File: src/rtl/agc_sequencer_if.sv
// Sample stream and peak handshake bundle between the AGC sequencer and its
// surroundings. The sequencer sits on the master side: it offers the peak
// and consumes samples, ready and the gain-applied pulse.
interface agc_sequencer_if #(
  parameter int SYMBOL_WIDTH = 16
);
  logic                           new_sample;
  logic signed [SYMBOL_WIDTH-1:0] in_sample;
  logic                           freeze;
  logic signed [SYMBOL_WIDTH-1:0] peak;
  logic                           peak_valid;
  logic                           peak_ready;
  logic                           gain_applied;

  modport master (
    input  new_sample, in_sample, freeze, peak_ready, gain_applied,
    output peak, peak_valid
  );

  modport slave (
    output new_sample, in_sample, freeze, peak_ready, gain_applied,
    input  peak, peak_valid
  );
endinterface

File: src/rtl/agc_sequencer.sv
// AGC loop sequencer: settles after each gain change, measures the peak
// magnitude over a window of samples, offers it to the gain block, then waits
// for the new gain to take effect. Tracks lock and a sticky apply timeout.
module agc_sequencer #(
  parameter int SYMBOL_WIDTH = 16,
  parameter int SYMBOL_FRAC  = 14,
  parameter int WINDOW       = 512,
  parameter int SETTLE       = 16,
  parameter int TARGET       = 1 << SYMBOL_FRAC,
  parameter int LOCK_TOL     = 1024,
  parameter int LOCK_COUNT   = 4,
  parameter int TIMEOUT      = 4096
) (
  input  logic                 clk,
  input  logic                 rst,
  input  logic                 en,
  agc_sequencer_if.master      bus,
  output logic                 locked,
  output logic                 timeout_err,
  output logic [2:0]           state
);

  localparam int W    = SYMBOL_WIDTH;
  localparam int SC_W = $clog2(SETTLE + 1);
  localparam int WC_W = $clog2(WINDOW + 1);
  localparam int TC_W = $clog2(TIMEOUT + 1);
  localparam int LC_W = $clog2(LOCK_COUNT + 1);

  localparam logic [SC_W-1:0] SETTLE_LAST  = SC_W'(SETTLE - 1);
  localparam logic [WC_W-1:0] WINDOW_LAST  = WC_W'(WINDOW - 1);
  localparam logic [TC_W-1:0] TIMEOUT_LAST = TC_W'(TIMEOUT - 1);
  localparam logic [LC_W-1:0] LOCK_FULL    = LC_W'(LOCK_COUNT);

  localparam logic signed [W-1:0] MOST_NEG   = {1'b1, {(W-1){1'b0}}};
  localparam logic [W-1:0]        MAX_MAG    = {1'b0, {(W-1){1'b1}}};
  localparam logic signed [W:0]   TARGET_EXT = (W+1)'(TARGET);
  localparam logic [W:0]          TOL_EXT    = (W+1)'(LOCK_TOL);

  typedef enum logic [2:0] {
    S_IDLE       = 3'd0,
    S_SETTLE     = 3'd1,
    S_ACQUIRE    = 3'd2,
    S_REPORT     = 3'd3,
    S_WAIT_APPLY = 3'd4
  } state_t;

  state_t           state_q, state_d;
  logic [SC_W-1:0]  settle_cnt;
  logic [WC_W-1:0]  win_cnt;
  logic [TC_W-1:0]  to_cnt;
  logic [LC_W-1:0]  lock_cnt;
  logic [W-1:0]     run_max;
  logic signed [W-1:0] peak_q;
  logic             locked_q;
  logic             timeout_q;

  logic [W-1:0]        mag;
  logic [W-1:0]        new_max;
  logic signed [W:0]   diff;
  logic [W:0]          abs_diff;
  logic                in_tol;
  logic [LC_W-1:0]     lock_cnt_next;
  logic                qs;
  logic                settle_done;
  logic                window_end;
  logic                accept;
  logic                applied;
  logic                expired;

  // Magnitude with saturation of the most negative code, running max and
  // the lock tolerance test on the candidate window peak.
  // NOTE: every signal driven here gets a value on every path, so no latch is inferred.
  always_comb begin
    mag = bus.in_sample;
    if (bus.in_sample == MOST_NEG)
      mag = MAX_MAG;
    else if (bus.in_sample[W-1])
      mag = W'(-bus.in_sample);

    new_max  = (mag > run_max) ? mag : run_max;
    diff     = $signed({1'b0, new_max}) - TARGET_EXT;
    abs_diff = diff[W] ? $unsigned(-diff) : $unsigned(diff);
    in_tol   = (abs_diff <= TOL_EXT);

    lock_cnt_next = '0;
    if (in_tol)
      lock_cnt_next = (lock_cnt == LOCK_FULL) ? lock_cnt : lock_cnt + LC_W'(1);
  end

  // Qualified events that drive both the FSM and the datapath.
  always_comb begin
    qs          = en & bus.new_sample;
    settle_done = (state_q == S_SETTLE) && qs && (settle_cnt == SETTLE_LAST);
    window_end  = (state_q == S_ACQUIRE) && qs && (win_cnt == WINDOW_LAST);
    accept      = (state_q == S_REPORT) && en && bus.peak_ready;
    applied     = (state_q == S_WAIT_APPLY) && en && bus.gain_applied;
    expired     = (state_q == S_WAIT_APPLY) && en && !bus.gain_applied
                  && (to_cnt == TIMEOUT_LAST);
  end

  // State register.
  // NOTE: sequential state uses non-blocking assignments so all registers update together.
  always_ff @(posedge clk) begin
    if (rst)
      state_q <= S_IDLE;
    else
      state_q <= state_d;
  end

  // Next-state decode; gain_applied takes priority over an expiring timeout.
  always_comb begin
    state_d = state_q;
    unique case (state_q)
      S_IDLE:       if (en) state_d = S_SETTLE;
      S_SETTLE:     if (settle_done) state_d = S_ACQUIRE;
      S_ACQUIRE:    if (window_end && !bus.freeze) state_d = S_REPORT;
      S_REPORT:     if (accept) state_d = S_WAIT_APPLY;
      S_WAIT_APPLY: if (applied || expired) state_d = S_SETTLE;
      default:      state_d = S_IDLE;
    endcase
  end

  // Outputs decoded from the registered state and datapath registers.
  always_comb begin
    bus.peak_valid = (state_q == S_REPORT);
    bus.peak       = peak_q;
    locked         = locked_q;
    timeout_err    = timeout_q;
    state          = state_q;
  end

  // Counters, running max, peak and lock tracking; everything holds while en is low.
  always_ff @(posedge clk) begin
    if (rst) begin
      settle_cnt <= '0;
      win_cnt    <= '0;
      to_cnt     <= '0;
      lock_cnt   <= '0;
      run_max    <= '0;
      peak_q     <= '0;
      locked_q   <= 1'b0;
      timeout_q  <= 1'b0;
    end else if (en) begin
      case (state_q)
        S_SETTLE: begin
          if (settle_done) begin
            settle_cnt <= '0;
            run_max    <= '0;
            win_cnt    <= '0;
          end else if (qs) begin
            settle_cnt <= settle_cnt + SC_W'(1);
          end
        end
        S_ACQUIRE: begin
          if (window_end) begin
            peak_q   <= $signed(new_max);
            run_max  <= '0;
            win_cnt  <= '0;
            lock_cnt <= lock_cnt_next;
            locked_q <= (lock_cnt_next == LOCK_FULL);
          end else if (qs) begin
            run_max <= new_max;
            win_cnt <= win_cnt + WC_W'(1);
          end
        end
        S_WAIT_APPLY: begin
          if (applied) begin
            to_cnt <= '0;
          end else if (expired) begin
            to_cnt    <= '0;
            timeout_q <= 1'b1;
          end else begin
            to_cnt <= to_cnt + TC_W'(1);
          end
        end
        default: ;
      endcase
    end
  end

endmodule

File: src/flat_wrapper.sv
// flat-port wrapper written by rule: the top's interface ports become plain ports
module agc_sequencer_flat 
#(
  parameter int SYMBOL_WIDTH = 16,
  parameter int SYMBOL_FRAC  = 14,
  parameter int WINDOW       = 512,
  parameter int SETTLE       = 16,
  parameter int TARGET       = 1 << SYMBOL_FRAC,
  parameter int LOCK_TOL     = 1024,
  parameter int LOCK_COUNT   = 4,
  parameter int TIMEOUT      = 4096
)
  (clk, rst, en, locked, timeout_err, state, bus_new_sample, bus_in_sample, bus_freeze, bus_peak_ready, bus_gain_applied, bus_peak, bus_peak_valid);
  agc_sequencer_if #(.SYMBOL_WIDTH(SYMBOL_WIDTH)) bus_i ();
  input  logic clk;
  input  logic rst;
  input  logic en;
  output logic locked;
  output logic timeout_err;
  output logic [2:0] state;
  input wire logic [$bits(bus_i.new_sample)-1:0] bus_new_sample;
  input wire logic [$bits(bus_i.in_sample)-1:0] bus_in_sample;
  input wire logic [$bits(bus_i.freeze)-1:0] bus_freeze;
  input wire logic [$bits(bus_i.peak_ready)-1:0] bus_peak_ready;
  input wire logic [$bits(bus_i.gain_applied)-1:0] bus_gain_applied;
  output wire logic [$bits(bus_i.peak)-1:0] bus_peak;
  output wire logic [$bits(bus_i.peak_valid)-1:0] bus_peak_valid;
  assign bus_i.new_sample = bus_new_sample;
  assign bus_i.in_sample = bus_in_sample;
  assign bus_i.freeze = bus_freeze;
  assign bus_i.peak_ready = bus_peak_ready;
  assign bus_i.gain_applied = bus_gain_applied;
  assign bus_peak = bus_i.peak;
  assign bus_peak_valid = bus_i.peak_valid;
  agc_sequencer #(.SYMBOL_WIDTH(SYMBOL_WIDTH), .SYMBOL_FRAC(SYMBOL_FRAC), .WINDOW(WINDOW), .SETTLE(SETTLE), .TARGET(TARGET), .LOCK_TOL(LOCK_TOL), .LOCK_COUNT(LOCK_COUNT), .TIMEOUT(TIMEOUT)) u_core (.clk(clk), .rst(rst), .en(en), .bus(bus_i), .locked(locked), .timeout_err(timeout_err), .state(state));
endmodule
File: config.mk
export PLATFORM = ihp-sg13g2
export DESIGN_NAME = agc_sequencer_flat
export DESIGN_NICKNAME = d
export VERILOG_FILES = /design/src/rtl/agc_sequencer_if.sv /design/src/rtl/agc_sequencer.sv /design/src/flat_wrapper.sv
export SDC_FILE = /design/constraint.sdc
export NUM_CORES = 1
export LEC_CHECK = 0
export ABC_AREA = 1
export BUFFER_PORTS_ARGS = -buffer_cell sg13g2_buf_1
export CAP_MARGIN = 20
export CORE_AREA = 20 20 153 255
export CTS_CLUSTER_DIAMETER = 30
export DETAILED_ROUTE_END_ITERATION = 10
export DIE_AREA = 0 0 173 275
export HOLD_SLACK_MARGIN = 0.1
export PLACE_DENSITY_LB_ADDON = 0.2
export SETUP_SLACK_MARGIN = 0.02
export SLEW_MARGIN = 10
export SYNTH_ARGS = -nofsm -noshare
export SYNTH_HDL_FRONTEND = slang
export SYNTH_SLANG_ARGS = --single-unit
export TNS_END_PERCENT = 1
File: constraint.sdc
create_clock -name clk -period 3 [get_ports clk]
set_clock_uncertainty 0.05 [all_clocks]
set_input_delay 0.15 -clock clk [delete_from_list [all_inputs] [get_ports clk]]
set_output_delay 0.15 -clock clk [all_outputs]
set_load 0.005 [all_outputs]
File: ihp-sg13g2_excerpts/config.mk
# From ihp-sg13g2/config.mk (excerpt)
# The design's config.mk overrides what is set with ?=.
export DONT_USE_CELLS += \
sg13g2_lgcp_1 \
sg13g2_sighold \
sg13g2_slgcp_1 \
sg13g2_dfrbp_2
export CORE_MARGIN ?= 17.5
export PLACE_DENSITY ?= 0.65
export MIN_ROUTING_LAYER    ?= Metal2
export MAX_ROUTING_LAYER    ?= Metal5
File: ihp-sg13g2_excerpts/tech.lef
# From ihp-sg13g2/lef/sg13g2_tech.lef (excerpt)
LAYER Metal2
  TYPE ROUTING ;
  DIRECTION VERTICAL ;
  PITCH 0.48 ;
  WIDTH 0.20 ;
END Metal2
LAYER Metal3
  TYPE ROUTING ;
  DIRECTION HORIZONTAL ;
  PITCH 0.42 ;
  WIDTH 0.20 ;
END Metal3
LAYER Metal4
  TYPE ROUTING ;
  DIRECTION VERTICAL ;
  PITCH 0.48 ;
  WIDTH 0.20 ;
END Metal4
LAYER Metal5
  TYPE ROUTING ;
  DIRECTION HORIZONTAL ;
  PITCH 0.42 ;
  WIDTH 0.20 ;
END Metal5
# From ihp-sg13g2/lef/sg13g2_stdcell.lef (excerpt)
SITE CoreSite
  CLASS CORE ;
  SIZE 0.48 BY 3.78 ;
END CoreSite
File: ihp-sg13g2_excerpts/setRC.tcl
# From ihp-sg13g2/setRC.tcl (excerpt)
# Resistance in kohm and capacitance in pF, per um of wire. Final timing uses extracted values instead.
set_layer_rc -layer Metal2 -resistance 2.53519E-03 -capacitance 1.69121E-04
set_layer_rc -layer Metal3 -resistance 1.54329E-03 -capacitance 1.82832E-04
set_layer_rc -layer Metal4 -resistance 6.31424E-04 -capacitance 1.66454E-04
set_layer_rc -layer Metal5 -resistance 6.84051E-04 -capacitance 8.57431E-05
set_wire_rc -signal -resistance 2.07259E-03 -capacitance 1.73072E-04
set_wire_rc -clock -resistance 2.48603E-03 -capacitance 1.44812E-04
File: ihp-sg13g2_excerpts/cells.lib
/* Excerpt of the cell library that the flow read, with its values unchanged. It holds, for a
   selection of cell families, the type with the most total area after synthesis of run 1. It also
   covers part of the worst setup path after layout of run 1. Delay tables are given for some arcs
   of that path. The other tables are samples, cut to their first index points. Everything else is
   left out. */
/* ihp-sg13g2/lib/sg13g2_stdcell_typ_1p20V_25C.lib */
library (sg13g2_stdcell_typ_1p20V_25C) {
  delay_model : table_lookup;
  capacitive_load_unit (1,pf);
  leakage_power_unit : "1pW";
  time_unit : "1ns";
  voltage_unit : "1V";
  nom_temperature : 25;
  nom_voltage : 1.2;
  operating_conditions (sg13g2_stdcell_typ_1p20V_25C) {
    process : 1;
    temperature : 25;
    voltage : 1.2;
  }
  power_lut_template (POWER_7x7ds1) {
    variable_1 : input_transition_time;
    variable_2 : total_output_net_capacitance;
  }
  lu_table_template (TIMING_DELAY_7x7ds1) {
    variable_1 : input_net_transition;
    variable_2 : total_output_net_capacitance;
  }
  power_lut_template (passive_POWER_7x1ds1) {
    variable_1 : input_transition_time;
  }
  cell (sg13g2_a21oi_1) {
    area : 9.072;
    cell_leakage_power : 114.477;
    pin (Y) {
      direction : "output";
      function : "!((A1*A2)+B1)";
      timing () {
        related_pin : "A1";
        timing_sense : negative_unate;
        timing_type : combinational;
        cell_rise (TIMING_DELAY_7x7ds1) {
          index_1 ("0.0186, 0.0966, 0.174, 0.3294, 0.6408, 1.263, 2.5074");
          index_2 ("0.001, 0.0234, 0.039, 0.0648, 0.108, 0.18, 0.3");
          values ( \
            "0.0469102, 0.178703, 0.268736, 0.417645, 0.666346, 1.08112, 1.77306", \
            "0.0726478, 0.211162, 0.301619, 0.450773, 0.700058, 1.11469, 1.80719", \
            "0.0867366, 0.238452, 0.33006, 0.479457, 0.728737, 1.14493, 1.8359", \
            "0.104241, 0.286579, 0.384197, 0.536899, 0.787412, 1.20277, 1.8944", \
            "0.123357, 0.362764, 0.476565, 0.644055, 0.90416, 1.32262, 2.015", \
            "0.142695, 0.469674, 0.613915, 0.814119, 1.10644, 1.5496, 2.25152", \
            "0.167298, 0.610371, 0.806202, 1.06678, 1.42268, 1.93598, 2.69387" \
          );
        }
      }
    }
    pin (A1) {
      direction : "input";
      capacitance : 0.00301392;
    }
    pin (A2) {
      direction : "input";
      capacitance : 0.00304949;
    }
    pin (B1) {
      direction : "input";
      capacitance : 0.00287829;
    }
  }
  cell (sg13g2_dfrbpq_1) {
    area : 48.9888;
    cell_leakage_power : 510.516;
    pin (Q) {
      direction : "output";
      function : "IQ";
    }
    pin (CLK) {
      direction : "input";
      capacitance : 0.00276968;
      internal_power () {
        rise_power (passive_POWER_7x1ds1) {
          index_1 ("0.0186, 0.0966");
          values ( \
            "0.0110468, 0.0106605" \
          );
        }
      }
    }
    pin (D) {
      direction : "input";
      capacitance : 0.00141962;
    }
    pin (RESET_B) {
      direction : "input";
      capacitance : 0.00508666;
    }
    ff (IQ,IQN) {
      clear : "RESET_B'";
      clocked_on : "CLK";
      next_state : "D";
    }
  }
  cell (sg13g2_inv_1) {
    area : 5.4432;
    cell_leakage_power : 63.0032;
    pin (Y) {
      direction : "output";
      function : "!(A)";
    }
    pin (A) {
      direction : "input";
      capacitance : 0.00286745;
    }
  }
  cell (sg13g2_nand2_1) {
    area : 7.2576;
    cell_leakage_power : 81.2456;
    pin (Y) {
      direction : "output";
      function : "!(A*B)";
      internal_power () {
        related_pin : "B";
        rise_power (POWER_7x7ds1) {
          index_1 ("0.0186, 0.0966, 0.174");
          index_2 ("0.001, 0.0234, 0.039");
          values ( \
            "0.00191815, 0.00206323, 0.00203896", \
            "0.00176814, 0.00192937, 0.00193448", \
            "0.00188254, 0.00186873, 0.00190522" \
          );
        }
      }
    }
    pin (A) {
      direction : "input";
      capacitance : 0.00288593;
    }
    pin (B) {
      direction : "input";
      capacitance : 0.00297812;
    }
  }
  cell (sg13g2_nand4_1) {
    area : 10.8864;
    pin (Y) {
      direction : "output";
      function : "!(A*B*C*D)";
      timing () {
        related_pin : "B";
        timing_sense : negative_unate;
        timing_type : combinational;
        cell_fall (TIMING_DELAY_7x7ds1) {
          index_1 ("0.0186, 0.0966, 0.174, 0.3294, 0.6408, 1.263, 2.5074");
          index_2 ("0.001, 0.0234, 0.039, 0.0648, 0.108, 0.18, 0.3");
          values ( \
            "0.0712232, 0.249198, 0.371532, 0.573904, 0.912287, 1.4768, 2.41725", \
            "0.0971045, 0.281225, 0.404159, 0.607289, 0.945852, 1.51009, 2.45048", \
            "0.115536, 0.311595, 0.435433, 0.638403, 0.97753, 1.54208, 2.48256", \
            "0.142168, 0.366828, 0.495835, 0.701153, 1.0408, 1.60588, 2.54714", \
            "0.179651, 0.458491, 0.602686, 0.821321, 1.16821, 1.73442, 2.67545", \
            "0.235331, 0.597597, 0.774187, 1.02576, 1.4034, 1.98936, 2.93715", \
            "0.322433, 0.80121, 1.02814, 1.34115, 1.78887, 2.44142, 3.4374" \
          );
        }
      }
    }
    pin (A) {
      direction : "input";
      capacitance : 0.00287103;
    }
    pin (B) {
      direction : "input";
      capacitance : 0.00301034;
    }
    pin (C) {
      direction : "input";
      capacitance : 0.00302907;
    }
    pin (D) {
      direction : "input";
      capacitance : 0.00299934;
    }
  }
  cell (sg13g2_nor2_1) {
    area : 7.2576;
    cell_leakage_power : 82.9235;
    pin (Y) {
      direction : "output";
      function : "!(A+B)";
    }
    pin (A) {
      direction : "input";
      capacitance : 0.00304068;
    }
    pin (B) {
      direction : "input";
      capacitance : 0.00291906;
    }
  }
  cell (sg13g2_o21ai_1) {
    area : 9.072;
    pin (Y) {
      direction : "output";
      function : "!((A1+A2)*B1)";
      timing () {
        related_pin : "A2";
        timing_sense : negative_unate;
        timing_type : combinational;
        cell_rise (TIMING_DELAY_7x7ds1) {
          index_1 ("0.0186, 0.0966, 0.174, 0.3294, 0.6408, 1.263, 2.5074");
          index_2 ("0.001, 0.0234, 0.039, 0.0648, 0.108, 0.18, 0.3");
          values ( \
            "0.0584838, 0.216364, 0.323736, 0.501108, 0.797254, 1.29094, 2.11355", \
            "0.0878974, 0.251992, 0.359716, 0.537206, 0.834034, 1.32767, 2.1505", \
            "0.108542, 0.286795, 0.394957, 0.572486, 0.869307, 1.3633, 2.186", \
            "0.138326, 0.351492, 0.466028, 0.646014, 0.942668, 1.43697, 2.25916", \
            "0.182284, 0.454787, 0.590403, 0.787454, 1.09313, 1.58775, 2.4096", \
            "0.246029, 0.602823, 0.773941, 1.01491, 1.36082, 1.8818, 2.7062", \
            "0.341258, 0.812032, 1.03885, 1.34698, 1.78162, 2.39048, 3.28783" \
          );
        }
      }
    }
    pin (A1) {
      direction : "input";
      capacitance : 0.00337155;
    }
    pin (A2) {
      direction : "input";
      capacitance : 0.0033406;
    }
    pin (B1) {
      direction : "input";
      capacitance : 0.00320963;
    }
  }
}
## Cells and area after synthesis of run 1, for the excerpt's cell types

Instances and area:

| cell | number | area (um2) |
|---|---|---|
| dfrbpq_1 | 68 | 3331.2 |
| nand2_1 | 94 | 682.2 |
| a21oi_1 | 56 | 508.0 |
| inv_1 | 80 | 435.5 |
| nor2_1 | 51 | 370.1 |
| o21ai_1 | 38 | 344.7 |
| nand4_1 | 9 | 98.0 |
| types not in the excerpt (23) | 167 | 1803.4 |
| all cells | 563 | 7573.2 |

## Cell delays on the worst setup path of the routed design of run 1

With extracted wires. A load is pins plus wire; the timer also models wire resistance, so a delay can differ from the table's value at that load.

| launch | value |
|---|---|
| kind | input -> register |
| input arrival | 0.1500 ns |

Arcs:

| cell | timing arc | edges | wire delay to the input (ns) | slew at the input (ns) | fanout | load capacitance (pF) | arc delay (ns) | output arrival (ns) |
|---|---|---|---|---|---|---|---|---|
| buf_16 | A->X | fall->fall | 0.0002 | 0.0004 | 2 | 0.0128 | 0.0566 | 0.2068 |
| nor2_2 | A->Y | fall->rise | 0.0001 | 0.0178 | 2 | 0.0095 | 0.0646 | 0.2714 |
| nand4_1 | C->Y | rise->fall | 0.0001 | 0.0549 | 2 | 0.0112 | 0.1734 | 0.4449 |
| nor3_2 | B->Y | fall->rise | 0.0002 | 0.1541 | 2 | 0.0101 | 0.1433 | 0.5884 |
| nand4_1 | B->Y | rise->fall | 0.0002 | 0.1086 | 2 | 0.0072 | 0.1518 | 0.7403 |
| buf_1 | A->X | fall->fall | 0.0001 | 0.1191 | 1 | 0.0074 | 0.1074 | 0.8478 |
| nor3_2 | B->Y | fall->rise | 0.0001 | 0.0346 | 2 | 0.0070 | 0.0967 | 0.9446 |
| buf_2 | A->X | rise->rise | 0.0000 | 0.0854 | 2 | 0.0108 | 0.1032 | 1.0479 |
| nand2_2 | A->Y | rise->fall | 0.0001 | 0.0353 | 2 | 0.0123 | 0.0582 | 1.1061 |
| buf_1 | A->X | fall->fall | 0.0001 | 0.0495 | 1 | 0.0047 | 0.0749 | 1.1812 |
| o21ai_1 | A2->Y | fall->rise | 0.0000 | 0.0253 | 1 | 0.0034 | 0.0778 | 1.2590 |
| nand2_1 | A->Y | rise->fall | 0.0000 | 0.0700 | 1 | 0.0035 | 0.0570 | 1.3160 |
| [... 6 more ...] | -- | -- | -- | -- | -- | -- | -- | -- |
| nand3_1 | C->Y | fall->rise | 0.0002 | 0.1221 | 2 | 0.0122 | 0.1093 | 2.2175 |
| nand2_2 | B->Y | rise->fall | 0.0001 | 0.0829 | 2 | 0.0160 | 0.0891 | 2.3067 |
| buf_1 | A->X | fall->fall | 0.0004 | 0.0626 | 1 | 0.0045 | 0.0799 | 2.3870 |
| buf_1 | A->X | fall->fall | 0.0000 | 0.0251 | 1 | 0.0058 | 0.0672 | 2.4543 |
| buf_1 | A->X | fall->fall | 0.0001 | 0.0275 | 1 | 0.0066 | 0.0701 | 2.5244 |
| buf_1 | A->X | fall->fall | 0.0001 | 0.0297 | 1 | 0.0037 | 0.0641 | 2.5886 |
| buf_1 | A->X | fall->fall | 0.0000 | 0.0220 | 1 | 0.0051 | 0.0641 | 2.6528 |
| buf_1 | A->X | fall->fall | 0.0001 | 0.0254 | 1 | 0.0039 | 0.0626 | 2.7154 |
| buf_1 | A->X | fall->fall | 0.0000 | 0.0222 | 1 | 0.0056 | 0.0655 | 2.7810 |
| buf_1 | A->X | fall->fall | 0.0001 | 0.0268 | 1 | 0.0084 | 0.0743 | 2.8553 |
| buf_1 | A->X | fall->fall | 0.0001 | 0.0349 | 1 | 0.0040 | 0.0671 | 2.9226 |
| a21oi_1 | A1->Y | fall->rise | 0.0000 | 0.0230 | 1 | 0.0026 | 0.0576 | 2.9802 |

| end of the path | value |
|---|---|
| arrival | 2.9802 ns |
| required time | 3.1217 ns |
| path slack | 0.1415 ns |

==> results_dict.tcl, run 1 <==
set metrics [dict create \
    place.detailed.hpwl_mm 12.8 \
    maxSlewHeadroom_pct 78.3 \
    gp_routability_congestion 0.529 \
    route.metal3.wl_mm 6.11 \
    area_growth_pct 27.6 \
    pwr_density_nw_per_um2 287 \
    timing.setup.critical_path_class "primary input to flop" \
    avgViaCountPerCell 5.34 \
    avgRoutedWirePerCell_um 21.1 \
    detailroute.via_count 3986 \
    worst_setup_path_start_kind "primary input" \
    ys_seq_elements 68 \
    crit_slowest_cell "nor2b_2" \
    fillerInstances 2092 \
    synthXorXnorAreaFrac_pct 3.26 \
    die_x_um 173 \
    fmax_mhz 350 \
    power.total_uw 2780 \
    synthesis.instances 563 \
    drt_first_iter_violations 156 \
    report.final.hold_viol_count 0 \
    tapCellCount 0 \
    reg2reg_setup_slack_ns 0.89 \
    postLayoutSetupSlackWorst_ns 0.142 \
    grt_setup_unrepaired "true" \
    route.metal4.wl_um 465 \
    pin_count_of_the_biggest_net_entering_global_routing 17 \
    finalCoreUtilization_pct 31.6 \
    worstMarginPinSlew_ns 0.543 \
    cts-root-to-sink-buffers 2 \
    critical_path.n_buffers_inverters 14 \
    instances_no_fill 746 \
    wl_metal2_mm 9.12 \
    avgSynthCellArea_sq_um 13.5 \
    antenna_cells_inserted 0 \
    tns_ns 0 \
    maxSlewViolCount 0 \
    synth_sequential_area_ratio_pct 44.0 \
    placed_cells_incl_taps 691 \
    number_of_max_fanout_violations_in_the_final_report 1 \
    grt_usage_pct 4.58 \
    design.final.nets 759 \
    grt_remaining_overflow 0 \
    start_util_pct 24.8 \
    post_synth_mux_area_share_pct 0 \
    latest_clock_arrival_within_the_worst_skew_pair_ns 0.30 \
    synth_cell_types 30 \
    mostFrequentLayoutCells "buf_1 (95), inv_1 (91), nand2_1 (85)" \
    placement_setup_slack_ns -0.172 \
    finalWorstPathRequiredPeriod_ns 2.86 \
    io-pin-count 45 \
    status "finished with violations" \
    core_area_sq_um 30500 \
    detail_route.wirelength_mm 15.7 \
    timing.critical_path.arrival_ns 2.98 \
    h-tree-depth 4 \
    dominantRegCellSynth "dfrbpq_1" \
    cp_slowest_stage_delay_ns 0.18 \
    floorplan.die.height_um 275 \
    crit_required_ns 3.12 \
    port-buffer-count 44 \
    timing.hold.worst.class "primary input to flop" \
    critPathTopFamily "simple AND/OR/NAND/NOR gates" \
    syn-cell-area_sq_um 7570 \
    worst_setup_hold_path_clk_slew_ns 0.03 \
    timing.critical_path.to_type "flop" \
    design.die.area_sq_um 47600 \
    cts_buffers 17 \
    drc 0 \
    clock_sinks 68 \
    synth-simple-area-share_pct 30.2 \
    wire_length_of_the_first_global_routing_pass_mm 24.7 \
    first_drt_pass_iteration_count 4 \
    postRouteAntennaNets 0 \
    root_cell_of_the_clock_tree "buf_8" \
    antenna_violations_before_repair 0 \
    violations_in_the_final_reports "max-fanout violations" \
    tritoncts "done" \
    compound_cell_area_share_of_the_yosys_netlist_pct 13.3 \
    critical_path.most_common_cell "buf_1" \
    irDropWorstVdd_v 0.00895 \
    first_global_vias 3885 \
    drv.max_cap_violation_count 0 \
    main_combinational_cell_family_by_area_after_synthesis "simple AND/OR/NAND/NOR gates" \
    placement_rows 61 \
    power.static_leakage_uw 1.34 \
    portion_of_the_clock_cycle_consumed_by_the_worst_path_in_the_final_layout_pct 95.3 \
    final-setup-viol-count 0 \
    timing.critical_path.fanout_max 8 \
    synth.yosys.warnings 1 \
    final_layout_size_suffix_gt1_share_pct 10.9 \
    final_common_cell "buf_1" \
]
## cells by family after synthesis
group	after synthesis
other	1
AND/OR/NAND/NOR	268
buffers and inverters	103
AO/OA/AOI/OAI	106
flip-flops	68
XOR/XNOR	17
## final timing paths
kind                          start                  to  cells past startpoint
hold / removal           bus_freeze     u_core.state[2]                      6
setup / recovery   bus_in_sample[1]  u_core.bus.peak[7]                     30
hold reg to reg   u_core.to_cnt[12]   u_core.to_cnt[12]                      1
setup reg to reg    u_core.state[0]   u_core.run_max[0]                      9
## layout make-up
type	count	area (sq um)	area share (%)
multi-input combinational	391	3600	37.2
sequential	68	3330	34.5
timing repair buffer	107	969	10.0
clock buffer	17	749	7.75
tie	68	494	5.11
inverter	83	463	4.79
clock inverter	12	65.3	0.676
## report_power, final
part | internal (uW) | switching (uW)
Combinational | 135 | 226
Sequential | 1260 | 14.7
Clock | 809 | 334
## per-layer routing
metal / track usage, % / share of wire, % / up-vias
Metal5: 0 / 0.045 / -
Metal4: 0 / 3.0 / 2
Metal3: 6.48 / 39 / 72
Metal2: 12.6 / 58 / 1738
Metal1: - / - / 2174
## registers in the layout (all words and copies together), names as in the netlist
name	flops
u_core.bus.peak	16
u_core.run_max	16
u_core.to_cnt	13
u_core.win_cnt	10
u_core.settle_cnt	5
u_core.lock_cnt	3
u_core.state	3
u_core.locked	1
u_core.timeout_err	1
## Yosys cell counts (3+ instances only)
master / n / area [sq um]
nand3b_1: 3 / 38.1
nand4_1: 9 / 98.0
dfrbpq_1: 68 / 3330
nand2_2: 25 / 272
a21o_1: 3 / 38.1
and2_1: 5 / 45.4
nand2_1: 94 / 682
nor2b_1: 12 / 109
nor2_2: 5 / 54.4
xnor2_1: 13 / 189
nor3_1: 29 / 263
a22oi_1: 3 / 32.5
nor3_2: 4 / 65.3
o21ai_1: 38 / 345
a21oi_1: 56 / 508
xor2_1: 4 / 58.1
buf_1: 15 / 109
nor2_1: 51 / 370
nand3_1: 28 / 254
a221oi_1: 4 / 58.1
inv_1: 80 / 435
## worst register-to-register path: stages (launching register included)
cell and delay (ns):
dfrbpq_1 0.22, inv_1 0.09, nor3_1 0.26, nor2_1 0.10, inv_1 0.06, nand3_1 0.20, nor3_1 0.50, buf_1 0.29
nand3_1 0.14, a21oi_1 0.08
## stage by stage
step	hold WS (ns)	cell area, sq um
floorplan	0.203	8060
global placement	0.216	8450
detailed placement	0.218	8450
CTS	0.125	9300
global route	0.166	9670
finish	0.124	9670
## repair_timing
action,in CTS,in global routing
hold buffers,2,0
hold endpoints to repair,4,0
setup buffers,0,25
gates resized for setup,0,30
setup endpoints to repair,0,4
No activity file was read; power rests on OpenSTA's default activity.
==> run 2: changes to the inputs <==
==> constraint.sdc (replaced) <==
create_clock -name clk -period 3 [get_ports clk]
set_clock_uncertainty 0.05 [all_clocks]
set_input_delay 0.6 -clock clk [delete_from_list [all_inputs] [get_ports clk]]
set_output_delay 0.6 -clock clk [all_outputs]
set_load 0.005 [all_outputs]
==> run 2 against run 1 <==
  * The run ends with max-fanout violations, negative setup slack unresolved
  * Non-clock buffer count up 63
  * Sequential power about the same
  * Via count rose by 3.4%
  * Largest cell class unchanged
==> results_dict.tcl, run 2 (synthesis results as in run 1) <==
set metrics [dict create \
    wl_metal2_mm 9.66 \
    detailroute.via_count 4120 \
    first_drt_pass_iteration_count 6 \
    cts_buffers 17 \
    cp_slowest_stage_delay_ns 0.17 \
    postRouteAntennaNets 0 \
    worstMarginPinSlew_ns 0.568 \
    area_growth_pct 33.8 \
    report.final.hold_viol_count 0 \
    maxSlewViolCount 0 \
    final_common_cell "buf_1" \
    design.final.nets 822 \
    drt_first_iter_violations 152 \
    power.share.clock_pct 40.6 \
    critical_path.most_common_cell "nand2_2" \
    worst_setup_path_start_kind "primary input" \
    number_of_max_fanout_violations_in_the_final_report 1 \
    crit_slowest_cell "nand4_1" \
    tritoncts "done" \
    core_area_sq_um 30500 \
    worst_setup_hold_path_clk_slew_ns 0.03 \
    wire_length_of_the_first_global_routing_pass_mm 26.3 \
    switchingPower_uw 589 \
    root_cell_of_the_clock_tree "buf_8" \
    antenna_violations_before_repair 0 \
    tapCellCount 0 \
    tns_ns -0.0325 \
    placement_setup_slack_ns -0.433 \
    grt_setup_unrepaired "true" \
    pin_count_of_the_biggest_net_entering_global_routing 17 \
    maxSlewHeadroom_pct 77.4 \
    latest_clock_arrival_within_the_worst_skew_pair_ns 0.29 \
    portion_of_the_clock_cycle_consumed_by_the_worst_path_in_the_final_layout_pct 101 \
    postLayoutSetupSlackWorst_ns -0.0258 \
    h-tree-depth 4 \
    die_x_um 173 \
    clock_sinks 68 \
    detail_route.wirelength_mm 16.3 \
    timing.critical_path.arrival_ns 3.14 \
    power_report.internal_total_uw 2220 \
    route.metal3.wl_mm 6.42 \
    grt_remaining_overflow 0 \
    timing.critical_path.to_type "flop" \
    place.detailed.hpwl_mm 13.4 \
    timing.critical_path.fanout_max 8 \
    final-setup-viol-count 2 \
    crit_required_ns 3.12 \
    final_layout_size_suffix_gt1_share_pct 11.5 \
    power.static_leakage_uw 1.30 \
    route.metal4.wl_um 242 \
    timing.setup.critical_path_class "primary input to flop" \
    final.hold.worst_slack_ns 0.225 \
    io-pin-count 45 \
    timing.hold.worst.class "flop to flop" \
    antenna_cells_inserted 0 \
    violations_in_the_final_reports "max-fanout violations, negative setup slack" \
    fmax_mhz 330 \
    placed_cells_incl_taps 766 \
    switching_share_pct 21.0 \
    design.die.area_sq_um 47600 \
    grt_usage_pct 4.83 \
    sequentialPowerShare_pct 45.4 \
    highest-signal-layer "Metal5" \
    gp_routability_congestion 0.524 \
    placement_rows 61 \
    floorplan.die.height_um 275 \
    combinationalPowerShare_pct 13.9 \
    critPathTopFamily "simple AND/OR/NAND/NOR gates" \
    drv.max_cap_violation_count 0 \
    avgRoutedWirePerCell_um 20.2 \
    port-buffer-count 44 \
    critical_path.n_buffers_inverters 6 \
    finalWorstPathRequiredPeriod_ns 3.03 \
    pwr_density_nw_per_um2 277 \
    drc 0 \
    status "finished with violations" \
    start_util_pct 24.8 \
    cts_hold_repair.buffers 0 \
    cts-root-to-sink-buffers 2 \
    instances_no_fill 809 \
    mostFrequentLayoutCells "buf_1 (159), inv_1 (89), nand2_1 (77)" \
    first_global_vias 4200 \
    avgViaCountPerCell 5.09 \
    irDropWorstVdd_v 0.00332 \
]
## run 2: through the flow
step | power [uW] | utilization (%) | instance area [sq um]
2_1_floorplan | 1500 | - | 8060
3_3_place_gp | 1640 | 29.5 | 9000
3_5_place_dp | 1650 | 29.5 | 9000
4_1_cts | 2820 | 32.8 | 10000
5_1_grt | 2920 | 33.2 | 10100
6_report | 2810 | 33.2 | 10100
## run 2: worst reg2reg max path, stage delays in order (launching register included)
cell and delay (ns):
dfrbpq_1 0.22, inv_1 0.09, nor3_1 0.35, nor2_1 0.09, inv_1 0.07, nand3_1 0.23, nor3_1 0.53, buf_2 0.26
nand3_1 0.13, a21oi_1 0.09
## run 2: layout make-up
| type | instances | area (sq um) |
|---|---|---|
| fill | 2118 | 20400 |
| multi-input combinational | 391 | 3630 |
| sequential | 68 | 3330 |
| timing repair buffer | 170 | 1400 |
| clock buffer | 17 | 749 |
| tie | 68 | 494 |
| inverter | 83 | 466 |
| clock inverter | 12 | 65.3 |
## run 2: power by group through the flow
stage                     Clock (uW)  Combinational (uW)  Sequential [uW]
after global placement             0                 358             1280
after detailed placement           0                 362             1290
after global routing            1210                 441             1280
after floorplan                    0                 223             1280
after CTS                       1170                 380             1270
final                           1140                 391             1270
## run 2: path summary, 6_finish.rpt
kind / startpoint / endpoint / slack, ns / depth (start not counted)
worst max-delay path: bus_in_sample[0] / u_core.locked / -0.03 / 26
worst min register to register: u_core.to_cnt[12] / u_core.to_cnt[12] / 0.22 / 1
worst max register to register: u_core.state[1] / u_core.run_max[4] / 0.76 / 9
worst min-delay path: u_core.to_cnt[12] / u_core.to_cnt[12] / 0.22 / 1
## run 2: layer usage
layer	up-vias	track usage, %
Metal1	2289	-
Metal2	1780	13.2
Metal3	49	6.84
Metal4	2	0.0662
Metal5	-	0
## run 2: timing repair
item | 4_1_cts | 5_1_grt
pin swaps | 20 | 19
resized for setup | 22 | 17
endpoints found under the hold margin | 0 | 0
gates cloned | 0 | 0
endpoints found under the setup margin | 4 | 10
setup buffers | 11 | 5
==> run 3: changes to the inputs <==
- CELL_PAD_IN_SITES_DETAIL_PLACEMENT: not set -> 0
- CELL_PAD_IN_SITES_GLOBAL_PLACEMENT: not set -> 1
==> run 3 against run 2 <==
  * The flow still finishes with violations (max-fanout violations, negative setup slack)
  * Combinational power is 4% lower
  * Sequential share of layout area is 0.57 points higher
  * Sequential power hardly changed
  * Flip-flop and latch count is the same
==> results_dict.tcl, run 3 (synthesis results as in run 1) <==
set metrics [dict create \
    status "finished with violations" \
    violations_in_the_final_reports "max-fanout violations, negative setup slack" \
    number_of_max_fanout_violations_in_the_final_report 1 \
    postRouteAntennaNets 0 \
    place.detailed.hpwl_mm 13.9 \
    latest_clock_arrival_within_the_worst_skew_pair_ns 0.30 \
    avgViaCountPerCell 5.10 \
    worst_setup_hold_path_clk_slew_ns 0.03 \
    gp_routability_congestion 0.511 \
    io-pin-count 45 \
    wl_metal2_mm 10.2 \
    grt_usage_pct 4.92 \
    wire_length_of_the_first_global_routing_pass_mm 26.5 \
    first_global_vias 4102 \
    power.static_leakage_uw 1.31 \
    h-tree-depth 4 \
    timing.critical_path.to_type "flop" \
    tns_ns -0.180 \
    cts-root-to-sink-buffers 2 \
    timing.critical_path.arrival_ns 3.20 \
    detailroute.via_count 4081 \
    tapCellCount 0 \
    design.die.area_sq_um 47600 \
    floorplan.die.height_um 275 \
    worst_setup_path_start_kind "primary input" \
    die_x_um 173 \
    core_area_sq_um 30500 \
    avgRoutedWirePerCell_um 20.9 \
    cts_buffers 17 \
    final-setup-viol-count 4 \
    pin_count_of_the_biggest_net_entering_global_routing 17 \
    worstMarginPinSlew_ns 0.610 \
    first_drt_pass_iteration_count 4 \
    fmax_mhz 324 \
    postLayoutSetupSlackWorst_ns -0.0838 \
    placement_rows 61 \
    design_area_sq_um 9960 \
    antenna_cells_inserted 0 \
    grt_setup_unrepaired "true" \
    detail_route.wirelength_mm 16.7 \
    drt_first_iter_violations 143 \
    route.metal3.wl_mm 6.19 \
    maxSlewHeadroom_pct 75.7 \
    route.metal4.wl_um 365 \
    area_growth_pct 31.6 \
    tritoncts "done" \
    timing.setup.critical_path_class "primary input to flop" \
    finalWorstPathRequiredPeriod_ns 3.08 \
    irDropWorstVdd_v 0.00384 \
    report.final.hold_viol_count 0 \
    final_layout_size_suffix_gt1_share_pct 9.50 \
    root_cell_of_the_clock_tree "buf_8" \
    drc 0 \
    design.final.nets 813 \
    drv.max_cap_violation_count 0 \
    mostFrequentLayoutCells "buf_1 (146), inv_1 (92), nand2_1 (92)" \
    grt_remaining_overflow 0 \
    start_util_pct 24.8 \
    timing.critical_path.fanout_max 8 \
    antenna_violations_before_repair 0 \
    placement.cell_area_sq_um 9040 \
    portion_of_the_clock_cycle_consumed_by_the_worst_path_in_the_final_layout_pct 103 \
    final_common_cell "buf_1" \
    pwr_density_nw_per_um2 281 \
    clock_sinks 68 \
    crit_required_ns 3.11 \
    maxSlewViolCount 0 \
    timing.hold.worst.class "flop to flop" \
    port-buffer-count 44 \
]
==> run 3: changes by cell type in the layout (fill, tap and decap cells not counted), moves of 3 or more <==
cell | before | now
buf_1 | 159 | 146
buf_2 | 3 | 8
inv_1 | 89 | 92
inv_2 | 5 | 2
nand2_1 | 77 | 92
nand2_2 | 42 | 27
==> run 3: worst paths after layout <==
path | startpoint | to | slack [ns] | cells after the start
min | u_core.win_cnt[9] | u_core.win_cnt[9] | 0.23 | 2
max | bus_in_sample[0] | u_core.locked | -0.08 | 28
min reg2reg | u_core.win_cnt[9] | u_core.win_cnt[9] | 0.23 | 2
max reg2reg | u_core.to_cnt[1] | u_core.state[1] | 0.89 | 22
==> run 3: timing repair <==
item,in CTS,in global routing
hold buffers,0,0
pin swaps,1,4
hold endpoints to repair,0,0
setup buffers,1,2
resized for setup,8,7
setup endpoints to repair,4,9
==> run 3: report_power, final <==
part / switching [uW] / internal (uW) / total (uW)
clock network: 340 / 808 / 1150
registers: 14.4 / 1260 / 1270
logic: 232 / 144 / 376
total: 586 / 2210 / 2800
==> run 3: worst max-delay path, stage by stage <==
cell and delay [ns]:
buf_16 0.06, nor2_2 0.07, nand4_1 0.17, nor3_2 0.12, nand4_1 0.17, nor3_2 0.14, nand4_1 0.12, buf_4 0.13
buf_4 0.09, nand2_1 0.05, nand2_1 0.10, nor2b_1 0.10, nand2_2 0.04, nand2_2 0.04, nand2_1 0.03, nand2_1 0.05
nand2_1 0.04, nand2_2 0.05, nand2_2 0.04, nand2_2 0.11, buf_8 0.12, o21ai_1 0.17, inv_2 0.06, nor3_2 0.17
nand2_2 0.09, a21oi_2 0.10, nand4_1 0.11, a21oi_1 0.08
==> run 3: final cells by class <==
cell class	count	area [sq um]
Clock buffer	17	749
Clock inverter	12	65.3
Fill cell	2122	20600
Inverter	83	461
Multi-Input combinational cell	391	3560
Sequential cell	68	3330
Tie cell	68	494
Timing Repair Buffer	161	1300
==> run 3: metal layers <==
layer / share of wire [%] / vias up / global-route usage (%)
Metal1: - / 2271 / -
Metal3: 37 / 48 / 6.52
Metal2: 61 / 1760 / 14.0
Metal5: 0.018 / - / 0
Metal4: 2.2 / 2 / 0.114
==> run 3: through the flow <==
| step | utilization, % | worst slack, ns | total power [uW] | instances | hold WS [ns] |
|---|---|---|---|---|---|
| 2_1_floorplan | - | -0.0794 | 1500 | 630 | 0.203 |
| 3_3_place_gp | 29.6 | -0.365 | 1660 | 768 | 0.216 |
| 3_5_place_dp | 29.6 | -0.455 | 1650 | 768 | 0.227 |
| 4_1_cts | 32.5 | -0.0938 | 2830 | 798 | 0.237 |
| 5_1_grt | 32.6 | -0.353 | 2930 | 800 | 0.246 |
| 6_report | 32.6 | -0.0838 | 2800 | 800 | 0.229 |
